### src/rtl/jkff_upcounter_pkg.sv
// Shared constants for the JK flip-flop up-counter: JK mode encodings and default width.
package jkff_pkg;

  typedef enum logic [1:0] {
    HOLD = 2'b00,
    CLR  = 2'b01,
    SET  = 2'b10,
    TOG  = 2'b11
  } jk_mode_e;

  localparam int unsigned JKFF_DEFAULT_WIDTH = 4;

endpackage

### src/rtl/jkff_upcounter_jk_ff.sv
// Single JK flip-flop with asynchronous active-high clear.
module jk_ff
  import jkff_pkg::*;
(
  input  logic clk,
  input  logic reset,
  input  logic j,
  input  logic k,
  output logic q,
  output logic qn
);

  logic     q_q;
  logic     q_d;
  jk_mode_e mode;

  assign mode = jk_mode_e'({j, k});

  always_comb begin
    q_d = q_q;
    case (mode)
      HOLD:    q_d = q_q;
      CLR:     q_d = 1'b0;
      SET:     q_d = 1'b1;
      TOG:     q_d = ~q_q;
      default: q_d = q_q;
    endcase
  end

  always_ff @(posedge clk or posedge reset) begin
    if (reset) q_q <= 1'b0;
    else       q_q <= q_d;
  end

  assign q  = q_q;
  assign qn = ~q_q;

endmodule

### src/rtl/jkff_upcounter.sv
// Synchronous binary up-counter built from WIDTH JK flip-flops on one clock.
// Optional terminal-count output tc enabled by macro JKFF_UPCOUNTER_TC_EN.
module jkff_upcounter
  import jkff_pkg::*;
#(
  parameter int unsigned WIDTH = JKFF_DEFAULT_WIDTH
) (
  input  logic             clk,
  input  logic             reset,
  output logic [WIDTH-1:0] q
`ifdef JKFF_UPCOUNTER_TC_EN
  ,
  output logic             tc
`endif
);

  // t[i] is the toggle enable of stage i: high when every lower bit is one.
  logic [WIDTH-1:0] t;
  logic [WIDTH-1:0] qn_unused;

  assign t[0] = 1'b1;

  for (genvar i = 1; i < WIDTH; i++) begin : g_chain
    assign t[i] = t[i-1] & q[i-1];
  end

  for (genvar i = 0; i < WIDTH; i++) begin : g_stage
    jk_ff u_ff (
      .clk   (clk),
      .reset (reset),
      .j     (t[i]),
      .k     (t[i]),
      .q     (q[i]),
      .qn    (qn_unused[i])
    );
  end

`ifdef JKFF_UPCOUNTER_TC_EN
  assign tc = (&q) & ~reset;
`endif

endmodule

### config.mk
export PLATFORM = asap7
export DESIGN_NAME = jkff_upcounter
export DESIGN_NICKNAME = d
export VERILOG_FILES = /design/src/rtl/jkff_upcounter_pkg.sv /design/src/rtl/jkff_upcounter_jk_ff.sv /design/src/rtl/jkff_upcounter.sv
export SDC_FILE = /design/constraint.sdc
export NUM_CORES = 1
export LEC_CHECK = 0
export ABC_AREA = 0
export BUFFER_PORTS_ARGS = -buffer_cell BUFx2_ASAP7_75t_R
export CORE_AREA = 2.5 2.5 6.6 6.8
export CORNER = TC
export DETAILED_ROUTE_END_ITERATION = 10
export DIE_AREA = 0 0 9.1 9.3
export MAX_ROUTING_LAYER = M5
export PLACE_DENSITY = 0.5
export SLEW_MARGIN = 20
export SYNTH_ARGS = -nofsm -noshare
export SYNTH_HDL_FRONTEND = slang
export SYNTH_HIERARCHICAL = 1
export SYNTH_MINIMUM_KEEP_SIZE = 0
export SYNTH_SLANG_ARGS = --single-unit
### constraint.sdc
# times in ps, capacitances in fF
create_clock -name clk -period 139 [get_ports clk]
set_input_delay 0 -clock clk [delete_from_list [all_inputs] [get_ports clk]]
set_output_delay 0 -clock clk [all_outputs]
set_load 0.5 [all_outputs]
==> impl_metrics.tcl, run 1 <==
set metrics [dict create \
    status "finished with violations" \
    violations "negative setup slack" \
    vdd_drop_max_v 0.00677 \
    drcViolationCount 0 \
    hold_viol 0 \
    worstMarginPinSlew_ps 35.8 \
    r2r_setup_slack_ps -15 \
    max_freq_mhz 6510 \
    setup_violations 6 \
    cts_root_buffer "BUFx2" \
    layout_setup_ws_ps -14.7 \
    synthDistinctLibCells 9 \
    ys_seq_area_share_pct 43.2 \
    dr.pass1.iters 2 \
    synthArstFlopShare_pct 100 \
    rows 15 \
    synth-seq-cells 4 \
    cp.required_ps 156 \
    syn_avg_cell_area_um2 0.126 \
    synth.most_common_cell "TIEHIx1" \
    p_leak_nw 3.95 \
    cp-start-kind "flip-flop" \
    finalInstanceArea_um2 5.73 \
    numCtsBuffers 3 \
    area_delta_synth_final_pct 63.1 \
    viasPerCell 3.03 \
    antennaDiodeCount 0 \
    die_area_um2 84.6 \
    gp_congestion 0.468 \
    synth_top_area_share_pct 43.2 \
    synth_area_um2 3.51 \
    dp_hpwl_um 47.6 \
    worstSetupPathType "reg -> reg" \
    wl_per_cell_um 0.775 \
    initial_core_util_pct 21.4 \
    wirelength_um 55 \
    grt_pass1_vias 227 \
    insertion_delay_ps 34 \
    clk_pin_slew_worst_paths_ps 10 \
    grt_pass1_wl_um 98 \
    layout.nets 45 \
    io_buffers 5 \
    ys_warn_count 36 \
    maxSlewHeadroom_pct 88.8 \
    layout-drive-gt1-share_pct 65.9 \
    overflow 0 \
    crit_fanout 3 \
    maxSlewViolCount 0 \
    ant_nets 0 \
    place_area_um2 5.06 \
    final_util_pct 34.9 \
    drtIter0Drc 3 \
    holdWs_ps 1.59 \
    htree_levels 1 \
    clk_path_buf_depth 2 \
    yosys.area.top_type "DFFASRHQNx1" \
    largest_reg_flops 4 \
    synth_ff_type "DFFASRHQNx1" \
    cts_sinks 4 \
    pin_count 6 \
    worstPathArrival_ps 171 \
    core-area_um2 16.4 \
    p_per_area_nw_per_um2 39000 \
    synth_area_leaders "DFFASRHQNx1 43%, NAND2x2 17%, OA21x2 12%" \
    syn_inst 28 \
    min_period_over_period_pct 111 \
    via_count 215 \
    maxCapViolations 0 \
    dieWidth_um 9.10 \
    endpoint_kind "flip-flop" \
    hold_path.class "in -> async" \
    grt_max_degree 6 \
    rsz0062_at_grt "yes" \
    grt_usage_pct 1.42 \
    cts_tree "done" \
    die_height_um 9.30 \
    fin_skew_ps 0.967 \
    period_needed_ps 154 \
]
-- per-stage QoR --
step / setup slack [ps] / cells / TNS [ps] / power, mW
3_3_place_gp: -15.9 / 65 / -35.5 / 0.169
4_1_cts: -15.0 / 70 / -62.9 / 0.219
6_report: -14.7 / 71 / -63.1 / 0.223
2_1_floorplan: -15.8 / 29 / -31.4 / 0.140
3_5_place_dp: -16.3 / 65 / -37.3 / 0.169
5_1_grt: -17.7 / 71 / -87.7 / 0.234
-- critical path: stages (launching register included) --
cell         delay, ps
DFFASRHQNx1         64
INVx4               12
AND3x4              30
NAND2x2              9
OA21x2              21
-- where the power goes --
group / internal (mW) / total, mW / switching (mW)
clock: 0.0217 / 0.0357 / 0.0140
combinational: 0.0709 / 0.120 / 0.0492
sequential: 0.0545 / 0.0675 / 0.0130
total: 0.147 / 0.223 / 0.0763
-- metal layers --
metal / track usage, % / share of wire [%] / wire (µm) / vias to the layer above
M3: 0.965 / 31 / 17 / 8
M5: 0.860 / 1.8 / 1 / 0
M1: - / - / - / 95
M7: - / 0 / 0 / -
M6: - / 0 / 0 / 0
M2: 2.26 / 42 / 23 / 110
M4: 1.64 / 24 / 13 / 2
-- timing repair --
action / 4_1_cts / 5_1_grt
endpoints found under the hold margin: 4 / 0
hold buffers: 2 / 0
pin swaps: 2 / 3
resized for setup: 6 / 1
setup endpoints to repair: 6 / 8
setup buffers: 0 / 1
-- layout by cell type (no fill, tap or decap) --
master	netlist	layout
BUFx2	1	7
TIEHIx1	5	6
INVx4	4	4
NAND2x2	4	4
OA21x2	4	4
INVx1	4	4
DFFASRHQNx1	4	4
BUFx6f	0	4
BUFx3	0	2
AND2x2	1	1
AND3x4	0	1
-- cell type report --
| cell class | count | area [µm²] |
|---|---|---|
| fill | 101 | 10.7 |
| tie | 6 | 0.262 |
| multi-input combinational | 10 | 1.28 |
| clock buffer | 3 | 0.219 |
| tap | 30 | 0.875 |
| sequential | 4 | 1.52 |
| timing repair buffer | 10 | 1.05 |
| inverter | 8 | 0.525 |
-- kinds of logic after synthesis --
| family | Yosys count | synth area share (%) |
|---|---|---|
| AO/OA/AOI/OAI | 4 | 11.6 |
| other | 5 | 6.22 |
| AND/OR/NAND/NOR | 6 | 22.0 |
| buffers and inverters | 9 | 17.0 |
| flip-flops | 4 | 43.2 |
-- worst paths after layout --
check	from	to	cells past startpoint
max reg2reg	g_stage[0].u_ff/q	g_stage[3].u_ff/q	4
min reg2reg	g_stage[2].u_ff/q	g_stage[2].u_ff/q	2
min in group clk	g_stage[2].u_ff/q	g_stage[2].u_ff/q	2
max in group asynchronous	reset	g_stage[0].u_ff/q	4
min	reset	g_stage[1].u_ff/q	4
max	g_stage[0].u_ff/q	g_stage[3].u_ff/q	4
Power figures use the tool's default switching activity.
==> run 2, diff against run 1 <==
Settings changed: ABC_AREA 0 to 1, CELL_PAD_IN_SITES_DETAIL_PLACEMENT set to 2, CELL_PAD_IN_SITES_GLOBAL_PLACEMENT set to 2, CORE_AREA 2.5 2.5 6.6 6.8 to 1 1 5.1 5.3, DIE_AREA 0 0 9.1 9.3 to 0 0 6.1 6.3, PLACE_DENSITY 0.5 to 0.67.
==> run 2 against run 1 <==
The flow still finishes with violations (negative setup slack); synthesized area grew 0.40%; fmax rose by 0.60%; sequential cell count stayed put.
==> impl_metrics.tcl, run 2 <==
set metrics [dict create \
    synth_top_area_share_pct 43.0 \
    area_delta_synth_final_pct 66.5 \
    crit_family "flip-flops" \
    cp.required_ps 139 \
    synth.most_common_cell "INVx1" \
    p_per_area_nw_per_um2 34400 \
    path_buf_inv 3 \
    nFillCells 112 \
    drcViolationCount 0 \
    fin_skew_ps 1.09 \
    synth_area_leaders "DFFASRHQNx1 43%, NAND2x2 21%, OAI21x1 13%" \
    antennaDiodeCount 0 \
    ys_warn_count 36 \
    ant_nets 0 \
    ys_seq_area_share_pct 43.0 \
    io_buffers 5 \
    rows 15 \
    min_period_over_period_pct 110 \
    die_height_um 6.30 \
    setup_violations 4 \
    gp_congestion 0.472 \
    synthDistinctLibCells 7 \
    vdd_drop_max_v 0.00550 \
    synth_area_um2 3.53 \
    hold_path.class "in -> async" \
    maxCapViolations 0 \
    layout-drive-gt1-share_pct 54.3 \
    clk_pin_slew_worst_paths_ps 10 \
    cp-start-kind "flip-flop" \
    initial_core_util_pct 21.5 \
    status "finished with violations" \
    place_area_um2 5.18 \
    final_cells 76 \
    syn_inst 30 \
    maxSlewHeadroom_pct 89.9 \
    crit_fanout 3 \
    synth_ff_type "DFFASRHQNx1" \
    grt_usage_pct 3.21 \
    dp_hpwl_um 51.8 \
    p_leak_nw 3.75 \
    core-area_um2 16.4 \
    cts_sinks 4 \
    dieWidth_um 6.10 \
    dp_cells 69 \
    clk_path_buf_depth 2 \
    htree_levels 1 \
    violations "negative setup slack" \
    final_cell_mix "8 x BUFx2, 7 x INVx1, 6 x TIEHIx1, 6 x BUFx3, 5 x NAND2x2" \
    worstPathArrival_ps 153 \
    pin_count 6 \
    layout.nets 50 \
    wl_per_cell_um 0.763 \
    viasPerCell 3.05 \
    wirelength_um 58 \
    worstSetupPathType "reg -> out" \
    cts_tree "done" \
    synthArstFlopShare_pct 100 \
    numCtsBuffers 3 \
    yosys.area.top_type "DFFASRHQNx1" \
    hold_viol 0 \
    grt_max_degree 5 \
    endpoint_kind "primary output" \
    period_needed_ps 153 \
    finalInstanceArea_um2 5.88 \
    critical_path.cell_chain "INVx2, BUFx6f, BUFx6f" \
    syn_avg_cell_area_um2 0.118 \
    maxSlewViolCount 0 \
    setup-tns-final_ps -39.6 \
    grt_pass1_vias 277 \
    synth_common_cells "10 x INVx1, 5 x NAND2x2, 5 x TIEHIx1, 4 x DFFASRHQNx1, 4 x OAI21x1" \
    via_count 232 \
    cpMostUsedCell "BUFx6f" \
    rsz0062_at_grt "yes" \
    grt_pass1_wl_um 104 \
    overflow 0 \
    slowest_delay_ps 63 \
    insertion_delay_ps 34 \
    cts_root_buffer "BUFx2" \
    drtIter0Drc 0 \
    layout_setup_ws_ps -13.7 \
    synth-seq-cells 4 \
    worstMarginPinSlew_ps 32.3 \
    dr.pass1.iters 1 \
    largest_reg_flops 4 \
    slowest_stage "DFFASRHQNx1" \
    die_area_um2 38.4 \
    final_util_pct 35.8 \
    max_freq_mhz 6550 \
    final_common_cell "BUFx2" \
]
==> run 2: cell families (layout without fill, tap and decap cells) <==
kind of cell	after synthesis	in the layout	synth area share, %
buf+inv	11	26	14.5
simple gates	6	6	23.1
other cells	5	6	6.20
compound gates	4	4	13.2
flops	4	4	43.0
==> run 2: power breakdown <==
part           leakage, nW  internal (mW)  switching (mW)
sequential           0.696         0.0520         0.00846
clock                0.205         0.0217          0.0137
combinational         2.85         0.0520          0.0546
==> run 2: final cells by class <==
type                       count  area, µm²  area share [%]
sequential                     4       1.52            25.8
multi-input combinational     10       1.34            22.8
timing repair buffer          13       1.18            20.1
tap                           30      0.875            14.9
inverter                      10      0.481            8.19
tie                            6      0.262            4.47
clock buffer                   3      0.219            3.72
==> run 2: tightest hold or removal path: stages <==
cell	delay (ps)
BUFx2	15
BUFx2	17
BUFx2	21
INVx1	9
==> run 2: final timing paths <==
path	end	cells past startpoint	slack, ps	start
max reg2reg	g_stage[3].u_ff/q	5	-10	g_stage[0].u_ff/q
max	q[0]	3	-14	g_stage[0].u_ff/q
min reg2reg	g_stage[3].u_ff/q	2	72	g_stage[3].u_ff/q
min	g_stage[2].u_ff/q	4	2	reset
max in group asynchronous	g_stage[1].u_ff/q	4	121	reset
min in group clk	g_stage[3].u_ff/q	2	72	g_stage[3].u_ff/q
==> run 2: through the flow <==
stage	total power, mW	hold slack (ps)	worst slack [ps]
4_1_cts	0.202	1.63	-15.5
3_3_place_gp	0.151	5.08	-18.7
2_1_floorplan	0.119	-17.6	-38.2
6_report	0.202	2.11	-13.7
5_1_grt	0.213	1.21	-20.4
3_5_place_dp	0.155	5.78	-24.0
==> run 2: metal layers <==
metal	part of all wire, %	track usage, %	wire length, µm	vias up
M7	0	-	0	-
M6	0	-	0	0
M5	3.4	2.39	2	0
M4	8.6	1.95	5	6
M3	52	4.48	30	8
M2	33	3.49	19	113
M1	-	-	-	105
==> run 2: what timing repair did <==
item	in CTS	in global routing
pin swaps	2	0
gates resized for setup	4	1
setup buffers	1	1
hold buffers	2	0
endpoints found under the setup margin	6	5
hold endpoints to repair	4	0
==> run 3, diff against run 2 <==
Settings changed: PLACE_DENSITY 0.67 to 0.61, SYNTH_HIERARCHICAL 1 to unset, SYNTH_MINIMUM_KEEP_SIZE 0 to unset.
==> run 3 against run 2 <==
The run still ends with negative setup slack unresolved; sequential share of layout area is 4.9 points higher; clock skew grew 0.10 ps; first-iteration DRC count stayed put; via count is 19% lower; cell count down 16%; global-route usage is 0.70 points lower; synthesized area down 12%; fmax down 1.8%; cell area is 16% lower; register-to-register slack lost 6 ps; total power is 71% lower; clock-buffer cell count did not move; largest cell class unchanged.
==> impl_metrics.tcl, run 3 <==
set metrics [dict create \
    synth_area_leaders "DFFASRHQNx1 49%, BUFx2 9.4%, XOR2x1 5.6%" \
    place_area_um2 4.45 \
    gp_congestion 0.470 \
    via_count 188 \
    path_buf_inv 0 \
    holdWs_ps 3.63 \
    synth_area_um2 3.11 \
    io_buffers 5 \
    crit_fanout 3 \
    largest_reg_flops 4 \
    crit_family "flip-flops" \
    clk_pin_slew_worst_paths_ps 9 \
    min_period_over_period_pct 112 \
    worstMarginPinSlew_ps 51.8 \
    worstSetupPathType "reg -> reg" \
    synth_top_area_share_pct 48.8 \
    maxSlewViolCount 0 \
    maxSlewHeadroom_pct 83.8 \
    status "finished with violations" \
    antennaDiodeCount 0 \
    r2r_setup_slack_ps -16 \
    layout-drive-gt1-share_pct 58.8 \
    ys_seq_area_share_pct 48.8 \
    rsz0062_at_grt "yes" \
    fin_skew_ps 1.19 \
    finalPower_mw 0.0593 \
    wirelength_um 49 \
    vdd_drop_max_v 0.00227 \
    p_leak_nw 4.27 \
    insertion_delay_ps 34 \
    initial_core_util_pct 18.9 \
    synth_ff_type "DFFASRHQNx1" \
    drcViolationCount 0 \
    dp_hpwl_um 43.5 \
    rows 15 \
    die_area_um2 38.4 \
    final_util_pct 30.1 \
    numCtsBuffers 3 \
    grt_max_degree 5 \
    cts_root_buffer "BUFx2" \
    hold_viol 0 \
    layout.nets 38 \
    syn_avg_cell_area_um2 0.148 \
    worstPathArrival_ps 170 \
    endpoint_kind "flip-flop" \
    die_height_um 6.30 \
    dieWidth_um 6.10 \
    drtIter0Drc 0 \
    core-area_um2 16.4 \
    slowest_stage "DFFASRHQNx1" \
    clk_path_buf_depth 2 \
    synth_common_cells "4 x BUFx2, 4 x DFFASRHQNx1, 2 x INVx2" \
    dr.pass1.iters 1 \
    hold_path.class "in -> async" \
    final_cell_mix "7 x BUFx2, 7 x BUFx3, 4 x DFFASRHQNx1, 4 x TIEHIx1, 2 x INVx2" \
    syn_inst 21 \
    synthDistinctLibCells 14 \
    ys_warn_count 1 \
    maxCapViolations 0 \
    synth-seq-cells 4 \
    grt_usage_pct 2.51 \
    violations "negative setup slack" \
    slowest_delay_ps 75 \
    cts_tree "done" \
    grt_pass1_vias 218 \
    area_delta_synth_final_pct 59.1 \
    layout_setup_ws_ps -16.5 \
    yosys.area.top_type "DFFASRHQNx1" \
    nFillCells 100 \
    wl_per_cell_um 0.766 \
    period_needed_ps 155 \
    viasPerCell 2.94 \
    cp-start-kind "flip-flop" \
    setup_violations 5 \
    critical_path.cell_chain "NOR2x1, NAND3x1, NAND2x2" \
    grt_pass1_wl_um 80 \
    max_freq_mhz 6430 \
    synthArstFlopShare_pct 100 \
    p_per_area_nw_per_um2 12000 \
    overflow 0 \
    htree_levels 1 \
    cp.required_ps 154 \
    pin_count 6 \
    ant_nets 0 \
    setup-tns-final_ps -45.2 \
    finalInstanceArea_um2 4.94 \
    cts_sinks 4 \
]
==> run 3: cell types whose count changed after synthesis, sizes merged <==
cell / previous run / this run
BUF: 1 / 4
NAND3: 0 / 1
INV: 10 / 5
XOR2: 0 / 2
TIEHI: 5 / 1
NAND2: 5 / 2
OAI21: 4 / 1
==> run 3: area by class of cell <==
cell class	instances	area, µm²	share of cell area [%]
clock buffer	3	0.219	4.42
inverter	5	0.321	6.49
multi-input combinational	7	0.933	18.9
sequential	4	1.52	30.7
tap	30	0.875	17.7
tie	4	0.175	3.54
timing repair buffer	11	0.904	18.3
==> run 3: report_power, final <==
part,switching [mW],internal (mW)
logic,0.00176,0.00115
clock network,0.0124,0.0216
registers,0,0.0223
==> run 3: path summary, 6_finish.rpt <==
| kind | from | end | cells after the start |
|---|---|---|---|
| worst min register to register | g_stage[3].u_ff.q | g_stage[3].u_ff.q | 3 |
| worst max register to register | g_stage[1].u_ff.q | g_stage[3].u_ff.q | 3 |
| worst max-delay path | g_stage[1].u_ff.q | g_stage[3].u_ff.q | 3 |
| worst min-delay path | reset | g_stage[0].u_ff.q | 4 |
| max in group asynchronous | reset | g_stage[3].u_ff.q | 4 |
| min in group clk | g_stage[3].u_ff.q | g_stage[3].u_ff.q | 3 |
==> run 3: kinds of logic after synthesis <==
kind of cell	Yosys count	share of synthesized area, %
other	1	1.41
flip-flops	4	48.8
buffers and inverters	9	19.7
XOR/XNOR	2	10.8
AO/OA/AOI/OAI	1	3.76
AND/OR/NAND/NOR	4	15.5
==> run 3: worst reg2reg max path, stage delays in order (launching register included) <==
cell	delay (ps)
DFFASRHQNx1	75
NOR2x1	30
NAND3x1	19
NAND2x2	12
==> run 3: routing by layer <==
| metal | track usage [%] | routed length [µm] |
|---|---|---|
| M2 | 2.06 | 13 |
| M3 | 3.82 | 26 |
| M4 | 2.18 | 6 |
| M5 | 1.52 | 2 |
| M6 | - | 0 |
| M7 | - | 0 |
==> run 3: what timing repair did <==
| item | in CTS | in global routing |
|---|---|---|
| hold buffers | 2 | 0 |
| resized for setup | 3 | 0 |
| setup endpoints to repair | 6 | 7 |
| gates cloned | 0 | 0 |
| setup buffers | 0 | 1 |
| pin swaps | 1 | 0 |
| endpoints found under the hold margin | 4 | 0 |
==> run 3: stage by stage <==
stage / worst slack (ps) / cells
after floorplan: -12.4 / 24
after global placement: -14.5 / 58
after detailed placement: -18.9 / 58
after CTS: -18.1 / 63
after global routing: -21.1 / 64
final: -16.5 / 64
